[config.mk]
export PLATFORM = ihp-sg13g2
export DESIGN_NAME = pipe_hazard_ctrl_flat
export DESIGN_NICKNAME = d
export VERILOG_FILES = /design/src/rtl/pipe_hazard_ctrl_if.sv /design/src/rtl/pipe_hazard_ctrl.sv /design/src/flat_wrapper.sv
export SDC_FILE = /design/constraint.sdc
export NUM_CORES = 1
export LEC_CHECK = 0
export BUFFER_PORTS_ARGS = -buffer_cell sg13g2_buf_2
export CORE_ASPECT_RATIO = 1.25
export CORE_MARGIN = 22
export CORE_UTILIZATION = 58
export CTS_CLUSTER_SIZE = 5
export DETAILED_ROUTE_END_ITERATION = 7
export MAX_ROUTING_LAYER = Metal4
export PLACE_DENSITY = 0.95
export SETUP_SLACK_MARGIN = 0.05
export SYNTH_ARGS = -nofsm -noshare
export SYNTH_HDL_FRONTEND = slang
export SYNTH_SLANG_ARGS = --single-unit
export TNS_END_PERCENT = 1
[constraint.sdc]
create_clock -name clk -period 2.2 [get_ports clk]
set_clock_uncertainty 0.2 [all_clocks]
set_input_delay 0.44 -clock clk [delete_from_list [all_inputs] [get_ports clk]]
set_output_delay 0.44 -clock clk [all_outputs]
set_load 0.005 [all_outputs]
[src/rtl/pipe_hazard_ctrl_if.sv]
// Pipeline control bundle: hazard inputs from ID/EX/MEM and per-register enables/flushes.
// Combinational request/response with no handshake, sampled every cycle.
interface pipe_hazard_ctrl_if #(
    parameter int CNT_W = 16
);
    logic [4:0]       ID_R1addr;
    logic [4:0]       ID_R2addr;
    logic             ID_R1used;
    logic             ID_R2used;
    logic [4:0]       EX_WReg1;
    logic             EX_MemRead;
    logic             EX_BranchTaken;
    logic             MEM_MemAccess;
    logic             clr_counters;
    logic             pc_we;
    logic             ifid_we;
    logic             ifid_flush;
    logic             idex_we;
    logic             idex_flush;
    logic             exmem_we;
    logic             memwb_flush;
    logic             mem_busy;
    logic [CNT_W-1:0] stall_cycles;
    logic [CNT_W-1:0] flush_count;

    modport master (
        output ID_R1addr, ID_R2addr, ID_R1used, ID_R2used, EX_WReg1, EX_MemRead,
               EX_BranchTaken, MEM_MemAccess, clr_counters,
        input  pc_we, ifid_we, ifid_flush, idex_we, idex_flush, exmem_we, memwb_flush,
               mem_busy, stall_cycles, flush_count
    );

    modport slave (
        input  ID_R1addr, ID_R2addr, ID_R1used, ID_R2used, EX_WReg1, EX_MemRead,
               EX_BranchTaken, MEM_MemAccess, clr_counters,
        output pc_we, ifid_we, ifid_flush, idex_we, idex_flush, exmem_we, memwb_flush,
               mem_busy, stall_cycles, flush_count
    );
endinterface

[src/rtl/pipe_hazard_ctrl.sv]
// Five-stage pipe control: MEM freeze, EX branch flush, ID/EX load-use stall, stall/flush counters.
// Controls are zero-latency combinational; freeze holds everything up to EX/MEM for MEM_LAT-1 cycles.
module pipe_hazard_ctrl #(
    parameter int MEM_LAT = 2,
    parameter int CNT_W   = 16
) (
    input  logic              clk,
    input  logic              reset,
    pipe_hazard_ctrl_if.slave bus
);
    typedef enum logic {RUN = 1'b0, WAIT = 1'b1} state_t;

    localparam bit         LONG_MEM  = (MEM_LAT >= 2);
    localparam logic [3:0] WAIT_INIT = LONG_MEM ? 4'(MEM_LAT - 2) : 4'd0;

    state_t           state;
    state_t           state_nxt;
    logic [3:0]       wcnt;
    logic [3:0]       wcnt_nxt;
    logic             freeze;
    logic             load_use;
    logic             stall_inc;
    logic             flush_inc;
    logic [CNT_W-1:0] stall_q;
    logic [CNT_W-1:0] flush_q;

    assign freeze = ((state == RUN) && bus.MEM_MemAccess && LONG_MEM) ||
                    ((state == WAIT) && (wcnt != 4'd0));

    assign load_use = bus.EX_MemRead && (bus.EX_WReg1 != 5'd0) &&
                      ((bus.ID_R1used && (bus.ID_R1addr == bus.EX_WReg1)) ||
                       (bus.ID_R2used && (bus.ID_R2addr == bus.EX_WReg1)));

    always_ff @(posedge clk or negedge reset) begin
        if (!reset) begin
            state <= RUN;
            wcnt  <= 4'd0;
        end else begin
            state <= state_nxt;
            wcnt  <= wcnt_nxt;
        end
    end

    // WAIT with wcnt==0 is the release cycle: MEM access is ignored so the frozen op can leave.
    always_comb begin
        state_nxt = state;
        wcnt_nxt  = wcnt;
        case (state)
            RUN: begin
                if (freeze) begin
                    state_nxt = WAIT;
                    wcnt_nxt  = WAIT_INIT;
                end
            end
            WAIT: begin
                if (wcnt != 4'd0) begin
                    wcnt_nxt = wcnt - 4'd1;
                end else begin
                    state_nxt = RUN;
                end
            end
        endcase
    end

    always_comb begin
        bus.pc_we       = 1'b1;
        bus.ifid_we     = 1'b1;
        bus.ifid_flush  = 1'b0;
        bus.idex_we     = 1'b1;
        bus.idex_flush  = 1'b0;
        bus.exmem_we    = 1'b1;
        bus.memwb_flush = 1'b0;
        bus.mem_busy    = 1'b0;
        if (!reset) begin
            bus.pc_we    = 1'b0;
            bus.ifid_we  = 1'b0;
            bus.idex_we  = 1'b0;
            bus.exmem_we = 1'b0;
        end else if (freeze) begin
            bus.pc_we       = 1'b0;
            bus.ifid_we     = 1'b0;
            bus.idex_we     = 1'b0;
            bus.exmem_we    = 1'b0;
            bus.memwb_flush = 1'b1;
            bus.mem_busy    = 1'b1;
        end else if (bus.EX_BranchTaken) begin
            bus.ifid_flush = 1'b1;
            bus.idex_flush = 1'b1;
        end else if (load_use) begin
            bus.pc_we      = 1'b0;
            bus.ifid_we    = 1'b0;
            bus.idex_flush = 1'b1;
        end
    end

    // A load-use squashed by a taken branch is not a stall.
    assign stall_inc = freeze || (load_use && !bus.EX_BranchTaken);
    assign flush_inc = !freeze && bus.EX_BranchTaken;

    always_ff @(posedge clk or negedge reset) begin
        if (!reset) begin
            stall_q <= '0;
            flush_q <= '0;
        end else if (bus.clr_counters) begin
            stall_q <= '0;
            flush_q <= '0;
        end else begin
            if (stall_inc && (stall_q != '1)) stall_q <= stall_q + CNT_W'(1);
            if (flush_inc && (flush_q != '1)) flush_q <= flush_q + CNT_W'(1);
        end
    end

    assign bus.stall_cycles = stall_q;
    assign bus.flush_count  = flush_q;
endmodule

[src/flat_wrapper.sv]
// flat-port wrapper written by rule: the top's interface ports become plain ports
module pipe_hazard_ctrl_flat 
#(
    parameter int MEM_LAT = 2,
    parameter int CNT_W   = 16
)
  (clk, reset, bus_ID_R1addr, bus_ID_R2addr, bus_ID_R1used, bus_ID_R2used, bus_EX_WReg1, bus_EX_MemRead, bus_EX_BranchTaken, bus_MEM_MemAccess, bus_clr_counters, bus_pc_we, bus_ifid_we, bus_ifid_flush, bus_idex_we, bus_idex_flush, bus_exmem_we, bus_memwb_flush, bus_mem_busy, bus_stall_cycles, bus_flush_count);
  pipe_hazard_ctrl_if #(.CNT_W(CNT_W)) bus_i ();
  input  logic clk;
  input  logic reset;
  input wire logic [$bits(bus_i.ID_R1addr)-1:0] bus_ID_R1addr;
  input wire logic [$bits(bus_i.ID_R2addr)-1:0] bus_ID_R2addr;
  input wire logic [$bits(bus_i.ID_R1used)-1:0] bus_ID_R1used;
  input wire logic [$bits(bus_i.ID_R2used)-1:0] bus_ID_R2used;
  input wire logic [$bits(bus_i.EX_WReg1)-1:0] bus_EX_WReg1;
  input wire logic [$bits(bus_i.EX_MemRead)-1:0] bus_EX_MemRead;
  input wire logic [$bits(bus_i.EX_BranchTaken)-1:0] bus_EX_BranchTaken;
  input wire logic [$bits(bus_i.MEM_MemAccess)-1:0] bus_MEM_MemAccess;
  input wire logic [$bits(bus_i.clr_counters)-1:0] bus_clr_counters;
  output wire logic [$bits(bus_i.pc_we)-1:0] bus_pc_we;
  output wire logic [$bits(bus_i.ifid_we)-1:0] bus_ifid_we;
  output wire logic [$bits(bus_i.ifid_flush)-1:0] bus_ifid_flush;
  output wire logic [$bits(bus_i.idex_we)-1:0] bus_idex_we;
  output wire logic [$bits(bus_i.idex_flush)-1:0] bus_idex_flush;
  output wire logic [$bits(bus_i.exmem_we)-1:0] bus_exmem_we;
  output wire logic [$bits(bus_i.memwb_flush)-1:0] bus_memwb_flush;
  output wire logic [$bits(bus_i.mem_busy)-1:0] bus_mem_busy;
  output wire logic [$bits(bus_i.stall_cycles)-1:0] bus_stall_cycles;
  output wire logic [$bits(bus_i.flush_count)-1:0] bus_flush_count;
  assign bus_i.ID_R1addr = bus_ID_R1addr;
  assign bus_i.ID_R2addr = bus_ID_R2addr;
  assign bus_i.ID_R1used = bus_ID_R1used;
  assign bus_i.ID_R2used = bus_ID_R2used;
  assign bus_i.EX_WReg1 = bus_EX_WReg1;
  assign bus_i.EX_MemRead = bus_EX_MemRead;
  assign bus_i.EX_BranchTaken = bus_EX_BranchTaken;
  assign bus_i.MEM_MemAccess = bus_MEM_MemAccess;
  assign bus_i.clr_counters = bus_clr_counters;
  assign bus_pc_we = bus_i.pc_we;
  assign bus_ifid_we = bus_i.ifid_we;
  assign bus_ifid_flush = bus_i.ifid_flush;
  assign bus_idex_we = bus_i.idex_we;
  assign bus_idex_flush = bus_i.idex_flush;
  assign bus_exmem_we = bus_i.exmem_we;
  assign bus_memwb_flush = bus_i.memwb_flush;
  assign bus_mem_busy = bus_i.mem_busy;
  assign bus_stall_cycles = bus_i.stall_cycles;
  assign bus_flush_count = bus_i.flush_count;
  pipe_hazard_ctrl #(.MEM_LAT(MEM_LAT), .CNT_W(CNT_W)) u_core (.clk(clk), .reset(reset), .bus(bus_i));
endmodule
[ihp-sg13g2_excerpts/config.mk]
# Some lines of ihp-sg13g2/config.mk
# A value set with ?= is a default, which the design's own settings replace.
export DONT_USE_CELLS += \
sg13g2_lgcp_1 \
sg13g2_sighold \
sg13g2_slgcp_1 \
sg13g2_dfrbp_2
export MIN_ROUTING_LAYER    ?= Metal2
export MAX_ROUTING_LAYER    ?= Metal5
[ihp-sg13g2_excerpts/tech.lef]
# Some lines of ihp-sg13g2/lef/sg13g2_tech.lef
LAYER Metal1
  TYPE ROUTING ;
  DIRECTION HORIZONTAL ;
  PITCH 0.42 ;
  WIDTH 0.16 ;
END Metal1
LAYER Metal2
  TYPE ROUTING ;
  DIRECTION VERTICAL ;
  PITCH 0.48 ;
  WIDTH 0.20 ;
END Metal2
LAYER Metal3
  TYPE ROUTING ;
  DIRECTION HORIZONTAL ;
  PITCH 0.42 ;
  WIDTH 0.20 ;
END Metal3
LAYER Metal4
  TYPE ROUTING ;
  DIRECTION VERTICAL ;
  PITCH 0.48 ;
  WIDTH 0.20 ;
END Metal4
LAYER Metal5
  TYPE ROUTING ;
  DIRECTION HORIZONTAL ;
  PITCH 0.42 ;
  WIDTH 0.20 ;
END Metal5
# Some lines of ihp-sg13g2/lef/sg13g2_stdcell.lef
SITE CoreSite
  CLASS CORE ;
  SIZE 0.48 BY 3.78 ;
END CoreSite
[ihp-sg13g2_excerpts/setRC.tcl]
# Some lines of ihp-sg13g2/setRC.tcl
# kohm/um and pF/um, for estimates until the routed wires are extracted.
set_layer_rc -layer Metal2 -resistance 2.53519E-03 -capacitance 1.69121E-04
set_layer_rc -layer Metal3 -resistance 1.54329E-03 -capacitance 1.82832E-04
set_layer_rc -layer Metal4 -resistance 6.31424E-04 -capacitance 1.66454E-04
set_layer_rc -layer Metal5 -resistance 6.84051E-04 -capacitance 8.57431E-05
set_wire_rc -signal -resistance 2.07259E-03 -capacitance 1.73072E-04
set_wire_rc -clock -resistance 2.48603E-03 -capacitance 1.44812E-04
[ihp-sg13g2_excerpts/cells.lib]
/* Parts of the Liberty data used for synthesis and timing (excerpt, values as in the source). It
   holds, for a selection of cell families, the type with the most instances after synthesis. Some
   cells of the worst setup path after synthesis are included. Some of that path's arcs have their
   delay table, in full. Of an arc's conditions, only those that set its delay on the path are kept.
   Everything else is left out. */
/* ihp-sg13g2/lib/sg13g2_stdcell_typ_1p20V_25C.lib */
library (sg13g2_stdcell_typ_1p20V_25C) {
  delay_model : table_lookup;
  capacitive_load_unit (1,pf);
  leakage_power_unit : "1pW";
  time_unit : "1ns";
  voltage_unit : "1V";
  nom_temperature : 25;
  nom_voltage : 1.2;
  operating_conditions (sg13g2_stdcell_typ_1p20V_25C) {
    process : 1;
    temperature : 25;
    voltage : 1.2;
  }
  lu_table_template (TIMING_DELAY_7x7ds1) {
    variable_1 : input_net_transition;
    variable_2 : total_output_net_capacitance;
  }
  cell (sg13g2_a22oi_1) {
    area : 10.8486;
    pin (Y) {
      direction : "output";
      function : "!((A1*A2)+(B1*B2))";
      timing () {
        related_pin : "A1";
        timing_sense : negative_unate;
        timing_type : combinational;
        when : "(A2 * B1)";
        cell_fall (TIMING_DELAY_7x7ds1) {
          index_1 ("0.0186, 0.0966, 0.174, 0.3294, 0.6408, 1.263, 2.5074");
          index_2 ("0.001, 0.0234, 0.039, 0.0648, 0.108, 0.18, 0.3");
          values ( \
            "0.0444888, 0.13967, 0.203851, 0.309468, 0.486088, 0.779738, 1.26916", \
            "0.0760862, 0.181709, 0.246306, 0.351995, 0.528418, 0.822452, 1.31172", \
            "0.0964667, 0.219119, 0.286968, 0.394017, 0.570446, 0.864198, 1.35382", \
            "0.125164, 0.278817, 0.357611, 0.473245, 0.653671, 0.947439, 1.43627", \
            "0.165257, 0.368365, 0.467166, 0.605635, 0.80794, 1.11461, 1.60538", \
            "0.218782, 0.495993, 0.626001, 0.805434, 1.05386, 1.40935, 1.93562", \
            "0.289321, 0.667657, 0.847273, 1.08691, 1.41549, 1.86299, 2.49097" \
          );
        }
      }
    }
    pin (A1) {
      direction : "input";
      capacitance : 0.00310361;
    }
    pin (A2) {
      direction : "input";
      capacitance : 0.00309569;
    }
    pin (B1) {
      direction : "input";
      capacitance : 0.00303787;
    }
    pin (B2) {
      direction : "input";
      capacitance : 0.00301539;
    }
  }
  cell (sg13g2_dfrbpq_1) {
    area : 48.9888;
    cell_leakage_power : 510.516;
    pin (Q) {
      direction : "output";
      function : "IQ";
    }
    pin (CLK) {
      direction : "input";
      capacitance : 0.00276968;
    }
    pin (D) {
      direction : "input";
      capacitance : 0.00141962;
    }
    pin (RESET_B) {
      direction : "input";
      capacitance : 0.00508666;
    }
    ff (IQ,IQN) {
      clear : "RESET_B'";
      clocked_on : "CLK";
      next_state : "D";
    }
  }
  cell (sg13g2_nor2_1) {
    area : 7.2576;
    cell_leakage_power : 82.9235;
    pin (Y) {
      direction : "output";
      function : "!(A+B)";
      timing () {
        related_pin : "A";
        timing_sense : negative_unate;
        timing_type : combinational;
        cell_rise (TIMING_DELAY_7x7ds1) {
          index_1 ("0.0186, 0.0966, 0.174, 0.3294, 0.6408, 1.263, 2.5074");
          index_2 ("0.001, 0.0234, 0.039, 0.0648, 0.108, 0.18, 0.3");
          values ( \
            "0.0419479, 0.172917, 0.262696, 0.410879, 0.65908, 1.07259, 1.76256", \
            "0.0656106, 0.20404, 0.294121, 0.442904, 0.691418, 1.10509, 1.79543", \
            "0.078468, 0.231196, 0.322426, 0.471306, 0.720053, 1.13415, 1.82326", \
            "0.0942048, 0.278964, 0.376611, 0.528871, 0.778382, 1.19248, 1.88214", \
            "0.113173, 0.354733, 0.468592, 0.635964, 0.89528, 1.31255, 2.0027", \
            "0.138483, 0.462657, 0.607311, 0.806095, 1.09842, 1.54006, 2.23976", \
            "0.171975, 0.607649, 0.801928, 1.06065, 1.41535, 1.92632, 2.68189" \
          );
        }
      }
    }
    pin (A) {
      direction : "input";
      capacitance : 0.00304068;
    }
    pin (B) {
      direction : "input";
      capacitance : 0.00291906;
    }
  }
  cell (sg13g2_xor2_1) {
    area : 14.5152;
    cell_leakage_power : 184.817;
    pin (X) {
      direction : "output";
      function : "(A^B)";
      timing () {
        related_pin : "A";
        timing_sense : positive_unate;
        timing_type : combinational;
        when : "!B";
        cell_fall (TIMING_DELAY_7x7ds1) {
          index_1 ("0.0186, 0.0966, 0.174, 0.3294, 0.6408, 1.263, 2.5074");
          index_2 ("0.001, 0.0234, 0.039, 0.0648, 0.108, 0.18, 0.3");
          values ( \
            "0.0876569, 0.14919, 0.184604, 0.242274, 0.338195, 0.498148, 0.764441", \
            "0.116582, 0.179129, 0.214719, 0.272396, 0.368409, 0.528318, 0.794548", \
            "0.136023, 0.200303, 0.236138, 0.293985, 0.390034, 0.549977, 0.81617", \
            "0.163493, 0.231387, 0.267732, 0.325972, 0.422253, 0.582286, 0.848592", \
            "0.200369, 0.275194, 0.312101, 0.370525, 0.467085, 0.627113, 0.893646", \
            "0.24492, 0.331652, 0.371307, 0.431074, 0.527331, 0.686868, 0.953072", \
            "0.297372, 0.403567, 0.447461, 0.510673, 0.610219, 0.771022, 1.03849" \
          );
        }
      }
    }
    pin (A) {
      direction : "input";
      capacitance : 0.00574527;
    }
    pin (B) {
      direction : "input";
      capacitance : 0.00513561;
    }
  }
}
# [After elaboration in Yosys (flattened, before gate mapping)]
# Cells that the tools add are included.
[word_totals] input_bits=23 out_inout_bits=40 elab_cells=58 reg_bits=37
[op_classes] n_reduce_logical=20 n_mux=24 eq_ne=6 addsub=3 bitwise_logic=1
[op_table] operator="two-way mux 16 bit" count=4
[op_table] operator="adder 16 x 1 -> 16 bit, second input constant" count=2
[op_table] operator="inequality test 16 bit, second input constant" count=2
[op_table] operator="two-way mux 1 bit" count=16
[op_table] operator="== test 5 bit" count=2
[op_table] operator="logical AND 1 bit" count=10
[op_table] operator="two-way mux 4 bit" count=2
[op_table] operator="case mux 4 bit (2 select lines)" count=1
[op_table] operator="nonzero test 5 bit" count=1
[op_table] operator="nonzero test 2 bit" count=2
[op_table] operator="nonzero test 4 bit" count=1
[op_table] operator="subtractor 4 x 1 -> 4 bit, second input constant" count=1
[op_table] operator="logical OR 1 bit" count=3
[op_table] operator="logical NOT 1 bit" count=2
[op_table] operator="inequality test 2 x 1 -> 1 bit, second input constant" count=1
[op_table] operator="inequality test 2 bit, second input constant" count=1
[op_table] operator="case mux 1 bit (2 select lines)" count=1
[op_table] operator="AND reduction 2 bit" count=1
[op_table] operator="NOT 1 bit" count=1

# [Longest topological paths before layout]
[logic_depth] word_depth=9 depth_mapped=8 mapped_depth_nobuf=6

# [Worst setup path after synthesis]
# Ideal clock, no wire load.
[synth_timing] path_kind="in2out" startpoint="in bus_EX_WReg1[0]" endpoint="out bus_pc_we" required_ps=1560 slack_ps=491 stages=6 n_path_buf=1 t_arrival_ps=1069 path_cell_list="xor2_1 nor4_1 a22oi_1 nor2_1 a21oi_1 buf_1"
[synth_via] elab_chain_len=8 word_cells_on_any_way=12 cone_classes="eq/ne: 2; mux: 4; reduce/logical: 6"
[synth_rtl] element="start, declared" line_no="flat_wrapper.sv:15" text="input wire logic [$bits(bus_i.EX_WReg1)-1:0] bus_EX_WReg1;"
[synth_rtl] element="== test 5 bit (on tied branches)" line_no="pipe_hazard_ctrl.sv:31, pipe_hazard_ctrl.sv:32"
[synth_rtl] element="logical AND 1 bit (on tied branches)" line_no="pipe_hazard_ctrl.sv:31, pipe_hazard_ctrl.sv:32"
[synth_rtl] element="logical OR 1 bit" line_no="pipe_hazard_ctrl.sv:31" text="((bus.ID_R1used && (bus.ID_R1addr == bus.EX_WReg1)) ||"
[synth_rtl] element="logical AND 1 bit *" line_no="pipe_hazard_ctrl.sv:30" text="assign load_use = bus.EX_MemRead && (bus.EX_WReg1 != 5'd0) &&"
[synth_rtl] element="two-way mux 1 bit * (4 in series)"
[synth_rtl] element="end, declared" line_no="flat_wrapper.sv:20" text="output wire logic [$bits(bus_i.pc_we)-1:0] bus_pc_we;"
# Every way passes the cells marked *; elsewhere a longest branch is shown, timed or not.

# [Worst setup path in the final report]
[layout_timing] startpoint="in bus_EX_WReg1[1]" endpoint="out bus_idex_flush"
[layout_via] elab_chain_len=8 word_cells_on_any_way=12 cone_classes="eq/ne: 2; mux: 4; reduce/logical: 6"
[layout_rtl] element="== test 5 bit (on tied branches)" line_no="pipe_hazard_ctrl.sv:31, pipe_hazard_ctrl.sv:32"
[layout_rtl] element="logical AND 1 bit (on tied branches)" line_no="pipe_hazard_ctrl.sv:31, pipe_hazard_ctrl.sv:32"
[layout_rtl] element="logical OR 1 bit" line_no="pipe_hazard_ctrl.sv:31"
[layout_rtl] element="logical AND 1 bit *" line_no="pipe_hazard_ctrl.sv:30"
[layout_rtl] element="two-way mux 1 bit *" line_no="pipe_hazard_ctrl.sv:89" text="end else if (load_use) begin"
[layout_rtl] element="two-way mux 1 bit *" line_no="pipe_hazard_ctrl.sv:86" text="end else if (bus.EX_BranchTaken) begin"
[layout_rtl] element="two-way mux 1 bit *" line_no="pipe_hazard_ctrl.sv:79" text="end else if (freeze) begin"
[layout_rtl] element="two-way mux 1 bit *" line_no="pipe_hazard_ctrl.sv:74" text="if (!reset) begin"
[layout_rtl] element="end, declared" line_no="flat_wrapper.sv:24" text="output wire logic [$bits(bus_i.idex_flush)-1:0] bus_idex_flush;"
# Marked as above.

# [Use of the excerpt's cells after synthesis]
[synth_cell_usage] cell="dfrbpq_1" count=37 total_area_um2=1812.6
[synth_cell_usage] cell="nor2_1" count=31 total_area_um2=225.0
[synth_cell_usage] cell="xor2_1" count=21 total_area_um2=304.8
[synth_cell_usage] cell="a22oi_1" count=1 total_area_um2=10.8
[synth_cell_usage] cell="types not in the excerpt (25)" count=149 total_area_um2=1484.2
[synth_cell_usage] cell="total" count=239 total_area_um2=3837.4

# [Slew, load and delay along the worst setup path after synthesis]
# Ideal clock, no wire load.
[synth_path_start] path_kind="in2out" port_arrival_ns=0.4400
[synth_arcs] cell="xor2_1" arc="A->X" edges="fall->fall" input_slew_ns=0.0000 fanout=1 output_load_pF=0.0030 arc_delay_ns=0.0863 t_out_ns=0.5263
[synth_arcs] cell="nor4_1" arc="A->Y" edges="fall->rise" input_slew_ns=0.0369 fanout=1 output_load_pF=0.0031 arc_delay_ns=0.1466 t_out_ns=0.6729
[synth_arcs] cell="a22oi_1" arc="A1->Y" edges="rise->fall" input_slew_ns=0.1158 fanout=3 output_load_pF=0.0096 arc_delay_ns=0.1235 t_out_ns=0.7963
[synth_arcs] cell="nor2_1" arc="A->Y" edges="fall->rise" input_slew_ns=0.0945 fanout=2 output_load_pF=0.0061 arc_delay_ns=0.0964 t_out_ns=0.8927
[synth_arcs] cell="a21oi_1" arc="A2->Y" edges="rise->fall" input_slew_ns=0.0754 fanout=2 output_load_pF=0.0072 arc_delay_ns=0.0927 t_out_ns=0.9854
[synth_arcs] cell="buf_1" arc="A->X" edges="fall->fall" input_slew_ns=0.0686 fanout=1 output_load_pF=0.0050 arc_delay_ns=0.0837 t_out_ns=1.0692
[synth_path_end] t_arrival_ns=1.0692 required_ns=1.5600 slack_ns=0.4908

==> impl_metrics.csv <==
group,metric,value,unit
status,status,"completed",
clock_tree,cts_resized,0,
timing,rsz0062_at_grt,"false",
global_routing,grt_max_degree,9,
critical_path,endpoint,"bus_idex_flush",
pwr,ir_worst_vdd,6.641,mV
floorplan,die_area,15750,sq um
synth,synthXorXnorAreaFrac,9.456,%
clock_tree,cts_tree,"done",
cells_and_area,fin_nets,347,
clock_tree,cts.sinks,37,
timing,setup_viol,0,
critical_path,reg2reg_slack,370,ps
critical_path,criticalPathCategory,"primary input to output pin",
global_routing,grt_use_total,10.17,%
synth,ys_warn_count,1,
synth,ys_seq_area_share,47.23,%
drt,metal2_length,4.657,mm
clock_tree,cts.clk_slew.worst_paths,40,ps
clock_tree,ctsHoldBuffers,0,
synth,synth_comb_area_leader,"simple AND/OR/NAND/NOR gates",
pwr,p_seq_share,63.1,%
timing,fin_tns_setup,0,ps
global_routing,grt_pass1_vias,1907,
cells_and_area,drive_above_1_share,22.77,%
synth,synth_area_per_cell,16.06,sq um
synth,syn_inst,239,
pwr,p_per_area,334.4,nW/um^2
cells_and_area,num-fill-cells,302,
floorplan,io-pin-count,63,
timing,worst_pin_slew,488.7,ps
synth,synth_area_leader_cell,"dfrbpq_1",
drt,vias,1908,
timing,holdWs,119.6,ps
pwr,p_sw,0.0003289,W
clock_tree,htreeDepth,3,
critical_path,cp.arrival,1250,ps
drt,antenna_left,0,
synth,synth.top_cell.area_share,47.23,%
clock_tree,clock_latency,220,ps
clock_tree,numCtsBuffers,9,
pwr,power.leakage,126.2,nW
floorplan,tap_cells,0,
floorplan,core,6301,sq um
synth,ys_seq_elements,37,
critical_path,worstPathRequired,1560,ps
timing,timing.final.crit_share,85.88,%
synth,synthSimpleGateAreaFrac,28.84,%
hold_path,hold_class,"flop to flop",
drt,route.metal4.wl,228,um
synth,synth_area,3837,sq um
drt,wire_per_inst,24.25,um
drt,route.metal3.wl,2.995,mm
synth,synth_flop_cell,"dfrbpq_1",
pwr,combPwrFrac,17.1,%
critical_path,r2r_end,"u_core.bus.flush_count[2]",
critical_path,crit_path_start,"bus_EX_WReg1[1]",
floorplan,die_h,134.9,um
global_routing,grt_pass1_wl,12.49,mm
clock_tree,post_cts.repair.setup_buffers,0,
critical_path,r2r_cells,7,
flow_run,drv_cap,0,
drt,drt-total-wl,7.881,mm
placed_design,gp_congestion,0.6449,
clock_tree,cts_buffer_depth,2,
timing,finalCriticalPeriod,1889,ps
critical_path,path_max_fanout,3,
pwr,intPower,0.001217,W
cells_and_area,insertedDiodeCount,0,
pwr,power_frac_clock,19.9,%
synth,synth_compound_area_share,6.808,%
cells_and_area,syn_to_final_growth,20.52,%
synth,muxShareOfSynthArea,3.783,%
global_routing,antenna_found_initial,0,
pwr,sw_frac_of_total,21.27,%
drt,first_iter_violations,131,
placed_design,hpwl,6.367,mm
global_routing,grt_overflow,0,
critical_path,end_kind,"output pin",
floorplan,die_w,116.8,um
synth,synth_area_leaders,"dfrbpq_1 47%, xor2_1 7.9%, nor2_1 5.9%",
placed_design,portBuffers,62,
timing,drv_fanout,0,
drt,vias_per_cell,5.871,
clock_tree,cts-root-buf,"buf_4",
timing,fmax,529.3,MHz
drt,first_pass_iters,4,
synth,synth_nets,262,
floorplan,initial_core_util,60.90,%
floorplan,core.rowCount,23,
timing,slew-limit-headroom,80.51,%
synth,synth.distinct_cells,29,
critical_path,worstSetupStartpointType,"primary input",
critical_path,worstReg2RegStart,"u_core.wcnt[2]",
timing,hold_violations,0,
drt,drcViolationCount,0,
timing,drv_slew,0,
## synth_stat cells (4+ instances only)
cell type   n
mux2_1      8
and2_1     13
nor2b_1    10
buf_1       7
xnor2_1     4
xor2_1     21
nor3_1      5
nand4_1    15
a21oi_1    11
dfrbpq_1   37
inv_1      12
nand2_1    10
nand3_1    20
a21o_1      5
o21ai_1     8
nor2_1     31
## cell usage in the layout, fill, tap and decap left out, types with 9 or more instances in the layout
cell / instances
a21oi_1: 11
buf_1: 21
buf_2: 63
and2_1: 13
xor2_1: 21
nand4_1: 15
buf_4: 9
nand2_1: 10
dfrbpq_1: 37
nor2_1: 31
inv_1: 15
nand3_1: 20
nor2b_1: 10
## worst max-delay path: stages
cell and delay [ps]:
buf_2 80, xor2_1 110, nor4_1 160, a22oi_1 150
nor2_1 120, nor2_1 50, nor2_1 60, buf_2 90
## metal layers
layer / global-route usage, % / part of all wire [%]
Metal5: - / 0
Metal2: 20.91 / 59
Metal4: 0 / 2.9
Metal3: 9.758 / 38
## per-stage QoR
step / power [W] / setup slack (ps) / instance area [sq um] / std cells / utilization [%]
2_1_floorplan: 0.001132 / 490.9 / 3837 / 239 / -
3_3_place_gp: 0.001239 / 321.5 / 4478 / 313 / 71.06
3_5_place_dp: 0.001249 / 280.8 / 4478 / 313 / 71.06
4_1_cts: 0.001554 / 317.2 / 4625 / 325 / 73.39
5_1_grt: 0.001618 / 180.1 / 4625 / 325 / 73.39
6_report: 0.001546 / 310.7 / 4625 / 325 / 73.39
## registers in the layout (all words and copies together) (netlist names)
| register | flops |
|---|---|
| u_core.bus.flush_count | 16 |
| u_core.state | 1 |
| u_core.bus.stall_cycles | 16 |
| u_core.wcnt | 4 |
## power by group through the flow
stage / Sequential (W) / Combinational [W] / Clock, W
6_report: 0.000976 / 0.000264 / 0.000307
5_1_grt: 0.000977 / 0.000297 / 0.000343
4_1_cts: 0.000975 / 0.000264 / 0.000315
3_5_place_dp: 0.000986 / 0.000263 / 0
3_3_place_gp: 0.000985 / 0.000255 / 0
2_1_floorplan: 0.000988 / 0.000144 / 0
## area by class of cell
cell class / count / area (sq um) / area share [%]
Clock buffer: 9 / 130.6 / 2.825
Clock inverter: 3 / 16.33 / 0.3531
Inverter: 12 / 65.32 / 1.412
Multi-Input combinational cell: 180 / 1876 / 40.56
Sequential cell: 37 / 1813 / 39.19
Timing Repair Buffer: 84 / 723.9 / 15.65
## worst min path at each step
stage | slack [ps] | start | depth (start not counted) | to
6_report | 120 | u_core.wcnt[3] | 1 | u_core.wcnt[3]
5_1_grt | 130 | u_core.wcnt[3] | 1 | u_core.wcnt[3]
4_1_cts | 120 | u_core.wcnt[3] | 1 | u_core.wcnt[3]
3_5_place_dp | 110 | u_core.wcnt[3] | 1 | u_core.wcnt[3]
3_3_place_gp | 100 | u_core.wcnt[3] | 1 | u_core.wcnt[3]
2_1_floorplan | 80 | u_core.wcnt[3] | 1 | u_core.wcnt[3]
## logic make-up (layout without fill, tap and decap cells)
logic type                Yosys count  count (layout)
AOI/OAI and AO/OA                  26              26
xor gates and xnor gates           25              25
buffers and inverters              22             108
DFF                                37              37
muxes                               8               8
and+or+nand+nor                   121             121
No activity file was read; power rests on OpenSTA's default activity.
